`src/rtl/wb_seg_pipe.sv`:
```
// Write-back segment: decodes the retiring IR and drives a registered register-file write port.
// Latency: 1 cycle from accept (or from load-data arrival) to a WB_Write pulse.
// Backpressure: in_ready drops while a load waits for data; in_valid is ignored until data or flush.
module wb_seg_pipe #(
    parameter int DATA_W = 32,
    parameter int CNT_W  = 16
) (
    input  logic              clk,
    input  logic              rst,
    input  logic              in_valid,
    output logic              in_ready,
    input  logic [31:0]       IR_i,
    input  logic [DATA_W-1:0] ALUo_i,
    input  logic [DATA_W-1:0] LMD_i,
    input  logic              LMD_valid,
    input  logic              flush,
    output logic [DATA_W-1:0] WB_Data,
    output logic              WB_Write,
    output logic [4:0]        WB_Addr,
    output logic              busy,
    output logic [CNT_W-1:0]  retired_cnt
);

    localparam logic [5:0] OP_RTYPE = 6'b000000;
    localparam logic [5:0] OP_ADDI  = 6'b001000;
    localparam logic [5:0] OP_ANDI  = 6'b001100;
    localparam logic [5:0] OP_ORI   = 6'b001101;
    localparam logic [5:0] OP_SLTI  = 6'b001010;
    localparam logic [5:0] OP_LW    = 6'b100011;
    localparam logic [5:0] OP_JAL   = 6'b000011;

    typedef enum logic [0:0] {
        IDLE      = 1'b0,
        WAIT_LOAD = 1'b1
    } state_t;

    state_t state, state_nxt;

    logic [5:0]        op;
    logic [4:0]        dec_dest;
    logic              dec_wr;
    logic              dec_load;
    logic              accept;
    logic [4:0]        ld_rt;
    logic              ld_latch;
    logic              wr_fire;
    logic [4:0]        wr_addr_nxt;
    logic [DATA_W-1:0] wr_data_nxt;
    logic              retire;

    assign in_ready = (state == IDLE);
    assign busy     = (state == WAIT_LOAD);
    assign accept   = in_valid & in_ready & ~flush;

    // Instruction decode: destination register and whether the op writes at all.
    always_comb begin
        op       = IR_i[31:26];
        dec_dest = 5'd0;
        dec_wr   = 1'b0;
        dec_load = 1'b0;
        case (op)
            OP_RTYPE: begin
                if (IR_i != 32'd0) begin
                    dec_dest = IR_i[15:11];
                    dec_wr   = 1'b1;
                end
            end
            OP_ADDI, OP_ANDI, OP_ORI, OP_SLTI: begin
                dec_dest = IR_i[20:16];
                dec_wr   = 1'b1;
            end
            OP_LW: begin
                dec_dest = IR_i[20:16];
                dec_wr   = 1'b1;
                dec_load = 1'b1;
            end
            OP_JAL: begin
                dec_dest = 5'd31;
                dec_wr   = 1'b1;
            end
            default: begin
                dec_dest = 5'd0;
                dec_wr   = 1'b0;
            end
        endcase
    end

    always_ff @(posedge clk or negedge rst) begin
        if (!rst) begin
            state <= IDLE;
        end else begin
            state <= state_nxt;
        end
    end

    // Next-state and write-port decisions; a dest of r0 still retires but never writes.
    always_comb begin
        state_nxt   = state;
        ld_latch    = 1'b0;
        wr_fire     = 1'b0;
        wr_addr_nxt = WB_Addr;
        wr_data_nxt = WB_Data;
        retire      = 1'b0;
        case (state)
            IDLE: begin
                if (accept) begin
                    if (dec_load && !LMD_valid) begin
                        ld_latch  = 1'b1;
                        state_nxt = WAIT_LOAD;
                    end else begin
                        retire = 1'b1;
                        if (dec_wr && (dec_dest != 5'd0)) begin
                            wr_fire     = 1'b1;
                            wr_addr_nxt = dec_dest;
                            wr_data_nxt = dec_load ? LMD_i : ALUo_i;
                        end
                    end
                end
            end
            WAIT_LOAD: begin
                if (flush) begin
                    state_nxt = IDLE;
                end else if (LMD_valid) begin
                    state_nxt = IDLE;
                    retire    = 1'b1;
                    if (ld_rt != 5'd0) begin
                        wr_fire     = 1'b1;
                        wr_addr_nxt = ld_rt;
                        wr_data_nxt = LMD_i;
                    end
                end
            end
            default: begin
                state_nxt = IDLE;
            end
        endcase
    end

    always_ff @(posedge clk or negedge rst) begin
        if (!rst) begin
            WB_Write    <= 1'b0;
            WB_Addr     <= 5'd0;
            WB_Data     <= '0;
            retired_cnt <= '0;
            ld_rt       <= 5'd0;
        end else begin
            WB_Write <= wr_fire;
            if (wr_fire) begin
                WB_Addr <= wr_addr_nxt;
                WB_Data <= wr_data_nxt;
            end
            if (retire) begin
                retired_cnt <= retired_cnt + CNT_W'(1);
            end
            if (ld_latch) begin
                ld_rt <= dec_dest;
            end
        end
    end

endmodule

```
`config.mk`:
```
export PLATFORM = ihp-sg13g2
export DESIGN_NAME = wb_seg_pipe
export DESIGN_NICKNAME = d
export VERILOG_FILES = /design/src/rtl/wb_seg_pipe.sv
export SDC_FILE = /design/constraint.sdc
export NUM_CORES = 1
export LEC_CHECK = 0
export ABC_AREA = 1
export BUFFER_PORTS_ARGS = -buffer_cell sg13g2_buf_4
export CAP_MARGIN = 5
export CORE_MARGIN = 20
export CORE_UTILIZATION = 49
export CTS_BUF_LIST = sg13g2_buf_16
export CTS_CLUSTER_SIZE = 5
export DETAILED_ROUTE_END_ITERATION = 7
export HOLD_SLACK_MARGIN = 0.02
export PLACE_DENSITY = 0.79
export SETUP_SLACK_MARGIN = 0.4
export SYNTH_ARGS = -nofsm -noshare
export SYNTH_HDL_FRONTEND = slang
export SYNTH_SLANG_ARGS = --single-unit
export TNS_END_PERCENT = 10
```
`constraint.sdc`:
```
create_clock -name clk -period 1.3 [get_ports clk]
set_input_delay 0.13 -clock clk [delete_from_list [all_inputs] [get_ports clk]]
set_output_delay 0.13 -clock clk [all_outputs]
set_load 0.1 [all_outputs]
```
==> results.ini, run 1 <==
[logic_synthesis]
yosys_warnings=1
synth_seq_cells=60
synth_nets=462
synthCells=361
syn_area_sq_mm=0.00590
ys_types=25
syn_area_per_cell_sq_um=16.4
netlist_top_cells_area=dfrbpq_1 (50%), nand2_1 (10%), mux2_1 (9.8%)
synth_top_area_cell=dfrbpq_1
ys_seq_area_share_pct=49.8
synth_top_area_share_pct=49.8

[clocking]
cts_buffers=17
clock_path_buffers=2
cts_tree=done
cts_num_sinks=60
clock_tree.root_cell=buf_16
cts_htree_levels=4
clkSlewWorstSetupHoldPaths_ps=20
clock_latency_ps=210

[timing]
post-route-min-period_ps=1190
timing.hold.ws_ps=81.9
max-slew-margin-rel_pct=90.9
setup_tns_ps=0
drv_slew=0
finalHoldViolations=0
rsz0062_at_grt=true
drv_fanout=1
tightest_slew_ps=229
period_share_pct=91.5
finClkSkew_ps=5.91
fmax_ghz=0.841
final-setup-viol-count=0

[die]
die-area_sq_mm=0.0224
die_w_um=150
tapCellCount=0
io_pins=157
start_util_pct=51.0
fp.coreArea_sq_mm=0.0116
die_y_um=150
num_rows=28

[power]
seqPwrFrac_pct=37.9
p_int_w=0.00587
power_frac_comb_pct=31.9
clock_power_share_pct=30.2
swShare_pct=33.0
p_leak_nw=235
switchingPower_w=0.00289
power_density_mw_per_mm2=904
ir_drop_mv=19.6

[layout]
drive_gt1_share_pct=46.3
syn_to_final_growth_pct=64.3
final_nets=691
antenna-diode-count=0

[global_route]
grt_pass1_wl_mm=24.4
grt.total_usage_pct=9.95
grt_pass1_vias=3423
grt_max_degree=17
grt_overflow=0
antenna_found_initial=0

[setup_path]
r2r_slack_ps=110
cp-end-kind=flop
cp_max_fo=4
reg2reg_depth=9
criticalPathCategory=reg2reg
crit_arrival_ps=1280
cp.required_ps=1390
timing.rr.end=retired_cnt[12]
r2r-start=retired_cnt[1]
cp-start-kind=flop

[placed_design]
portBuffers=140
place_hpwl_mm=12.0
gp_congestion=0.569

[route]
drt_iter0_markers=242
route.detailed.drc=0
ant_nets=0
wire_per_inst_um=27.1
vias=3303
totalWireLength_mm=16.3
dr.pass1.iters=4
routed_via_density=5.49

[hold_path]
whs_path_depth=2
hold_class=in2reg
holdPathEnd=busy
min_from=LMD_valid

[outcome]
violations=max-fanout violations
status=finished, violations left

[flow_run]
maxCapViolations=0

[per-stage QoR]
stage	cell area [sq um]	util (%)	worst slack [ps]	std cells	power [W]
CTS	9420	81.3	210	585	0.00873
floorplan	5960	-	61.6	361	0.00514
finish	9700	83.7	111	602	0.00876
detailed placement	8220	71.0	-61.4	533	0.00603
global placement	8220	71.0	2.48	533	0.00598
global route	9700	83.7	28.5	602	0.00901
[worst max path at each step]
| stage | start | end | slack [ps] | depth (start not counted) |
|---|---|---|---|---|
| finish | retired_cnt[1] | retired_cnt[12] | 110 | 9 |
| global route | retired_cnt[1] | retired_cnt[13] | 30 | 8 |
| CTS | IR_i[26] | WB_Data[2] | 210 | 14 |
| detailed placement | IR_i[27] | WB_Data[23] | -60 | 16 |
| global placement | IR_i[27] | WB_Data[21] | 2 | 16 |
| floorplan | busy | retired_cnt[12] | 60 | 8 |
[routing by layer]
| layer | global-route usage, % | vias to the layer above | wire length (um) |
|---|---|---|---|
| Metal5 | 0 | - | 7 |
| Metal4 | 0 | 2 | 449 |
| Metal3 | 14.8 | 98 | 6700 |
| Metal2 | 26.4 | 1509 | 9140 |
| Metal1 | - | 1694 | - |
[layout by cell type (no fill, tap or decap), drive strengths merged]
| master | count |
|---|---|
| a21o | 1 |
| and3 | 1 |
| nand4 | 1 |
| dfrbpq | 60 |
| nand2b | 1 |
| nor3 | 6 |
| xor2 | 2 |
| a21oi | 18 |
| nand2 | 108 |
| buf | 243 |
| o21ai | 5 |
| nor2 | 24 |
| nor2b | 4 |
| mux2 | 32 |
| xnor2 | 8 |
| inv | 41 |
| nand3 | 47 |
[critical path: stages (launching register included)]
cell and delay (ps):
dfrbpq_2 190, nand2_2 60, nor3_2 130, nand2_2 70
inv_2 40, nand3_1 180, nor2_2 150, buf_2 120
a21oi_2 60, nor2b_1 60
[cells by family (layout without fill, tap and decap cells)]
| logic type | Yosys count | after routing | synth area share (%) |
|---|---|---|---|
| AO/OA/AOI/OAI | 24 | 24 | 3.75 |
| XOR/XNOR | 10 | 10 | 2.46 |
| buffers and inverters | 43 | 284 | 6.73 |
| flip-flops | 60 | 60 | 49.8 |
| multiplexers | 32 | 32 | 9.83 |
| AND/OR/NAND/NOR | 192 | 192 | 27.4 |
[sequential cells by signal (all words and copies together), names as in the netlist]
| register | flops |
|---|---|
| WB_Data | 32 |
| retired_cnt | 16 |
| WB_Addr | 5 |
| ld_rt | 5 |
| WB_Write | 1 |
| busy | 1 |
[Yosys cell counts]
cell type / n
a21o_1: 1
a21oi_1: 18
and3_1: 1
buf_1: 8
buf_16: 2
buf_2: 1
buf_4: 3
buf_8: 2
dfrbpq_1: 60
inv_1: 26
inv_2: 1
mux2_1: 32
nand2_1: 82
nand2_2: 26
nand2b_1: 1
nand3_1: 47
nand4_1: 1
nor2_1: 20
nor2_2: 4
nor2b_1: 3
nor2b_2: 1
nor3_1: 6
o21ai_1: 5
xnor2_1: 8
xor2_1: 2
[repair_timing]
| action | 4_1_cts | 5_1_grt |
|---|---|---|
| setup buffers | 21 | 17 |
| hold buffers | 0 | 0 |
| pin swaps | 13 | 16 |
| gates resized for setup | 33 | 38 |
| endpoints found under the hold margin | 0 | 0 |
| endpoints found under the setup margin | 54 | 60 |
[power by group through the flow]
stage               logic [W]  clock network [W]  registers, W
finish                0.00280            0.00264       0.00332
global route          0.00291            0.00274       0.00336
CTS                   0.00275            0.00265       0.00333
detailed placement    0.00269                  0       0.00334
global placement      0.00266                  0       0.00333
floorplan            0.000375                  0       0.00477
[area by class of cell]
cell class | count | area [sq um]
inverters | 27 | 174
clock buffers | 17 | 771
fillers | 383 | 1890
flip-flops and latches | 60 | 2960
repair buffers | 226 | 2990
clock inverters | 14 | 76.2
multi-input cells | 258 | 2730
Power figures use the tool's default switching activity.
==> run 2: changes to the inputs <==
--- a/config.mk
+++ b/config.mk
@@ -7,7 +7,7 @@
 export LEC_CHECK = 0
 export ABC_AREA = 1
 export BUFFER_PORTS_ARGS = -buffer_cell sg13g2_buf_4
-export CAP_MARGIN = 5
+export CAP_MARGIN = 20
 export CORE_MARGIN = 20
 export CORE_UTILIZATION = 49
 export CTS_BUF_LIST = sg13g2_buf_16
@@ -15,6 +15,7 @@
 export DETAILED_ROUTE_END_ITERATION = 7
 export HOLD_SLACK_MARGIN = 0.02
 export PLACE_DENSITY = 0.79
+export RECOVER_POWER = 50
 export SETUP_SLACK_MARGIN = 0.4
 export SYNTH_ARGS = -nofsm -noshare
 export SYNTH_HDL_FRONTEND = slang
==> run 2 against run 1 <==
The run still ends with max-fanout violations unresolved. Combinational power decreased by 6%. Die area unchanged. Core utilization is 1.8 points lower. Clock power about the same. Clock skew about the same. Routed wire length grew 0.34%. Global-route usage stayed put. Critical endpoint unchanged. Largest cell class is now sequential cells. Highest routed layer unchanged.
==> results.ini, run 2 (synthesis gave the netlist of run 1 again) <==
[power]
clock_power_share_pct=30.8  ; +0.6 points
p_leak_nw=239  ; +1.7%
total_power_w=0.00860  ; -1.9%
power_frac_comb_pct=30.7  ; -1.2 points
p_int_w=0.00571  ; -2.7%
power_density_mw_per_mm2=907  ; +0.32%
ir_drop_mv=19.6  ; about the same
swShare_pct=33.6  ; +0.56 points
switchingPower_w=0.00289  ; -0.20%
seqPwrFrac_pct=38.5  ; +0.6 points

[layout]
final_common_cell=buf_4
largest_register_ffs=32  ; unchanged
layout.filler_cells=414  ; +8.1%
regMostFlops=WB_Data
final_nets=691  ; unchanged
drive_gt1_share_pct=40.9  ; -5.5 points
antenna-diode-count=0  ; unchanged
final_cell_mix=buf_4 (113), buf_1 (87), nand2_1 (55), nand2_2 (53), dfrbpq_1 (52)
top_regs=WB_Data: 32 flops, retired_cnt: 16 flops
syn_to_final_growth_pct=60.7

[placed_design]
gp_congestion=0.569  ; unchanged
portBuffers=140  ; unchanged
place_hpwl_mm=12.0  ; unchanged
post-place-ws_ps=-61.4  ; unchanged

[timing]
drv_slew=0  ; unchanged
post-route-min-period_ps=1230  ; +36.2 ps
fmax_ghz=0.816  ; -2.9%
timing.hold.ws_ps=82.6  ; +0.643 ps
period_share_pct=94.3  ; +2.8 points
finalHoldViolations=0  ; unchanged
finalWorstSetupSlack_ps=74.4  ; -36.2 ps
rsz0062_at_grt=true
final-setup-viol-count=0  ; unchanged
max-slew-margin-rel_pct=81.5  ; -9.4 points
finClkSkew_ps=5.74  ; -0.171 ps
tightest_slew_ps=464  ; +235 ps
setup_tns_ps=0  ; unchanged
drv_fanout=1  ; unchanged

[die]
num_rows=28  ; unchanged
die_w_um=150  ; unchanged
die-area_sq_mm=0.0224  ; unchanged
start_util_pct=51.0  ; unchanged
fp.coreArea_sq_mm=0.0116  ; unchanged
tapCellCount=0  ; unchanged
die_y_um=150  ; unchanged
io_pins=157  ; unchanged

[global_route]
grt_pass1_wl_mm=24.4  ; unchanged
grt_max_degree=17  ; unchanged
grt_pass1_vias=3423  ; unchanged
grt_overflow=0  ; unchanged
antenna_found_initial=0  ; unchanged
grt.total_usage_pct=9.95  ; unchanged

[route]
ant_nets=0  ; unchanged
totalWireLength_mm=16.4  ; +0.34%
vias=3343  ; +1.2%
route.detailed.drc=0  ; unchanged
wire_per_inst_um=27.2  ; +0.34%
routed_via_density=5.55  ; +1.2%
drt_iter0_markers=224  ; -7.4%
dr.pass1.iters=4  ; unchanged

[clocking]
cts_buffers=17  ; unchanged
clock_latency_ps=210  ; about the same
cts_hold_buf=0  ; unchanged
cts_num_sinks=60  ; unchanged
clock_path_buffers=2  ; unchanged
cts_htree_levels=4  ; unchanged
clkSlewWorstSetupHoldPaths_ps=20  ; about the same
cts_tree=done
clock_tree.root_cell=buf_16

[outcome]
violations=max-fanout violations
status=finished, violations left

[hold_path]
whs_path_depth=2  ; unchanged
hold_class=in2reg

[setup_path]
cp_max_fo=4  ; unchanged
cp-start-kind=flop
cp.required_ps=1390  ; about the same
crit_arrival_ps=1310  ; +30 ps
criticalPathCategory=reg2reg
reg2reg_depth=9  ; unchanged
cp-end-kind=flop

[flow_run]
maxCapViolations=0  ; unchanged

run 2: cell types whose count changed in the layout (fill, tap and decap cells not counted):
cell / change
buf_4: -28
buf_2: -4
dfrbpq_2: -1
buf_1: +32
dfrbpq_1: +1
run 2: path summary, 6_finish.rpt:
path                                       from               to  slack [ps]
max in group asynchronous                   rst       WB_Data[4]         490
worst max register to register             busy  retired_cnt[12]          70
worst min register to register  retired_cnt[15]  retired_cnt[15]         290
min in group asynchronous                   rst      WB_Data[19]         230
worst max-delay path                       busy  retired_cnt[12]          70
worst min-delay path                  LMD_valid             busy          80
run 2: critical path: stages, from the launching register on:
cell	delay, ps
dfrbpq_1	210
inv_4	40
and3_1	120
nand2_2	70
nand2_2	50
nand3_1	210
nor2_2	160
buf_2	130
a21oi_2	60
nor2b_1	60
run 2: power by group through the flow:
stage                     sequential (W)  combinational, W  clock [W]
after detailed placement         0.00334           0.00269          0
final                            0.00331           0.00264    0.00265
after CTS                        0.00333           0.00275    0.00265
after global routing             0.00334           0.00275    0.00274
after global placement           0.00333           0.00266          0
after floorplan                  0.00477          0.000375          0
run 2: routing by layer:
layer   wire length, um  global-route usage (%)
Metal5               21                       0
Metal4              352                       0
Metal3             6750                    14.8
Metal2             9230                    26.4
run 2: per-stage QoR:
step                instances  util, %  area (sq um)
finish                    602     81.9          9490
global route              602     81.9          9490
detailed placement        533     71.0          8220
floorplan                 361        -          5960
global placement          533     71.0          8220
CTS                       585     81.3          9420
run 2: cell type report:
class                      count  area, sq um  area share (%)
sequential                    60         2950            31.1
timing repair buffer         226         2780            29.3
inverter                      27          174            1.84
clock buffer                  17          771            8.13
clock inverter                14         76.2           0.803
multi-input combinational    258         2730            28.8
run 2: timing repair:
action / 4_1_cts / 5_1_grt
resized for setup: 33 / 38
setup endpoints to repair: 54 / 60
pin swaps: 13 / 16
setup buffers: 21 / 17
==> run 3: changes to the inputs <==
--- a/config.mk
+++ b/config.mk
@@ -8,6 +8,7 @@
 export ABC_AREA = 1
 export BUFFER_PORTS_ARGS = -buffer_cell sg13g2_buf_4
 export CAP_MARGIN = 20
+export CORE_ASPECT_RATIO = 1.4
 export CORE_MARGIN = 20
 export CORE_UTILIZATION = 49
 export CTS_BUF_LIST = sg13g2_buf_16
==> run 3 against run 2 <==
Register-to-register slack got worse by 70 ps. Total power up 1.4%. Core utilization up 0.81 points. Die area rose by 0.55%. Clock skew up 0.91 ps. First-iteration DRC count rose by 17%. The flow still finishes with violations (max-fanout violations). Setup slack worse by 66 ps. Global-route usage increased by 0.56 points. Sequential cell count is the same. Design area increased by 0.23%. Fmax decreased by 5.1%.
==> results.ini, run 3 (synthesis gave the netlist of run 1 again) <==
[outcome]
status=finished, violations left
violations=max-fanout violations

[setup_path]
cp-start-kind=flop
r2r_slack_ps=8  ; -70 ps
cp-end-kind=flop
criticalPathCategory=reg2reg
r2r-start=retired_cnt[0]
cp_max_fo=4  ; unchanged
timing.rr.end=retired_cnt[13]
crit_arrival_ps=1370  ; +60 ps
reg2reg_depth=8  ; -1
cp.required_ps=1370  ; -20 ps

[route]
dr.pass1.iters=5  ; +1
drt_iter0_markers=263  ; +17%
ant_nets=0  ; unchanged
vias=3461  ; +3.5%
route.detailed.drc=0  ; unchanged
wire_per_inst_um=30.3  ; +12%
totalWireLength_mm=18.1  ; +10%
routed_via_density=5.82  ; +4.7%

[power]
p_leak_nw=234  ; -2.1%
total_power_w=0.00872  ; +1.4%
power_density_mw_per_mm2=917  ; +1.2%
ir_drop_mv=35.9  ; +83%

[flow_run]
maxCapViolations=0  ; unchanged

[die]
num_rows=33  ; +18%
fp.coreArea_sq_mm=0.0115  ; -0.75%
io_pins=157  ; unchanged
die_w_um=133  ; -11%
die-area_sq_mm=0.0226  ; +0.55%
die_y_um=170  ; +13%
tapCellCount=0  ; unchanged
start_util_pct=51.4  ; +0.39 points

[placed_design]
place_hpwl_mm=12.0  ; about the same
gp_congestion=0.565  ; -0.55%
portBuffers=140  ; unchanged
post-place-ws_ps=-51.3  ; +10.1 ps

[layout]
regMostFlops=WB_Data
antenna-diode-count=0  ; unchanged
layout.filler_cells=415  ; +0.24%
final_nets=683  ; -1.2%
syn_to_final_growth_pct=61.0
top_regs=WB_Data: 32 flops, retired_cnt: 16 flops
final_common_cell=buf_4
final_cell_mix=buf_4 (109), buf_1 (83), nand2_2 (54), nand2_1 (54), dfrbpq_1 (51)
largest_register_ffs=32  ; unchanged
drive_gt1_share_pct=41.2  ; +0.31 points

[clocking]
cts_buffers=17  ; unchanged
clock_latency_ps=210  ; about the same
clock_path_buffers=2  ; unchanged
cts_tree=done
cts_num_sinks=60  ; unchanged
cts_htree_levels=4  ; unchanged
cts_hold_buf=0  ; unchanged
clkSlewWorstSetupHoldPaths_ps=20  ; about the same
clock_tree.root_cell=buf_16

[timing]
finalWorstSetupSlack_ps=8.13  ; -66.3 ps
finClkSkew_ps=6.66  ; +0.915 ps
post-route-min-period_ps=1290  ; +66.3 ps
fmax_ghz=0.774  ; -5.1%
drv_slew=0  ; unchanged
finalHoldViolations=0  ; unchanged
rsz0062_at_grt=true
max-slew-margin-rel_pct=80.8  ; -0.65 points
period_share_pct=99.4  ; +5.1 points
final-setup-viol-count=0  ; unchanged
drv_fanout=1  ; unchanged
tightest_slew_ps=480  ; +16.2 ps

[global_route]
grt_pass1_vias=3358  ; -1.9%
antenna_found_initial=0  ; unchanged
grt_max_degree=17  ; unchanged
grt.total_usage_pct=10.5  ; +0.56 points
grt_overflow=0  ; unchanged
grt_pass1_wl_mm=25.7  ; +5.4%

[hold_path]
whs_path_depth=2  ; unchanged
hold_class=in2reg
min_from=LMD_valid
holdPathEnd=busy

-- run 3: how the worst max path moves through the flow --
stage	from	to	slack, ps	cells after the start
2_1_floorplan	busy	retired_cnt[12]	60	8
3_3_place_gp	IR_i[31]	WB_Data[19]	-10	15
3_5_place_dp	IR_i[28]	WB_Data[0]	-50	15
4_1_cts	retired_cnt[0]	retired_cnt[15]	180	10
5_1_grt	retired_cnt[0]	retired_cnt[13]	-50	8
6_report	retired_cnt[0]	retired_cnt[13]	8	8
-- run 3: cell type report --
class	instances	area (sq um)	share of cell area (%)
Inverter	27	169	1.77
Timing Repair Buffer	218	2780	29.3
Clock buffer	17	771	8.11
Clock inverter	15	81.6	0.859
Multi-Input combinational cell	258	2750	28.9
Sequential cell	60	2960	31.1
-- run 3: layer usage --
| metal | vias to the layer above | global-route usage (%) | wire (um) |
|---|---|---|---|
| Metal2 | 1610 | 32.1 | 10700 |
| Metal1 | 1686 | - | - |
| Metal4 | 6 | 0.147 | 1130 |
| Metal3 | 159 | 12.4 | 6150 |
| Metal5 | - | 0 | 45 |
-- run 3: through the flow --
| stage | util [%] | std cells | hold slack (ps) | setup TNS, ps | cell area [sq um] |
|---|---|---|---|---|---|
| after floorplan | - | 361 | 211 | 0 | 5960 |
| after global placement | 71.6 | 530 | 275 | -86.3 | 8230 |
| after detailed placement | 71.6 | 530 | 277 | -1170 | 8230 |
| after CTS | 83.5 | 588 | 79.3 | 0 | 9600 |
| after global routing | 82.7 | 595 | 103 | -119 | 9510 |
| final | 82.7 | 595 | 86.1 | 0 | 9510 |
-- run 3: critical path, cell delays in order, from the launching register on --
cell and delay [ps]:
dfrbpq_2 190, nand2_2 70, nor3_2 130, nand2_2 90, inv_2 50, nand3_1 170, nor2_2 150, nand3_1 190
a21oi_1 130
-- run 3: timing repair --
item	4_1_cts	5_1_grt
setup buffers	26	7
cloned	0	0
hold endpoints to repair	0	0
pin swaps	20	15
gates resized for setup	51	15
endpoints found under the setup margin	55	58
-- run 3: report_power, final --
| part | switching, W | internal [W] |
|---|---|---|
| combinational | 0.00202 | 0.000708 |
| sequential | 0.000214 | 0.00311 |
| clock | 0.000752 | 0.00192 |
| total | 0.00298 | 0.00574 |
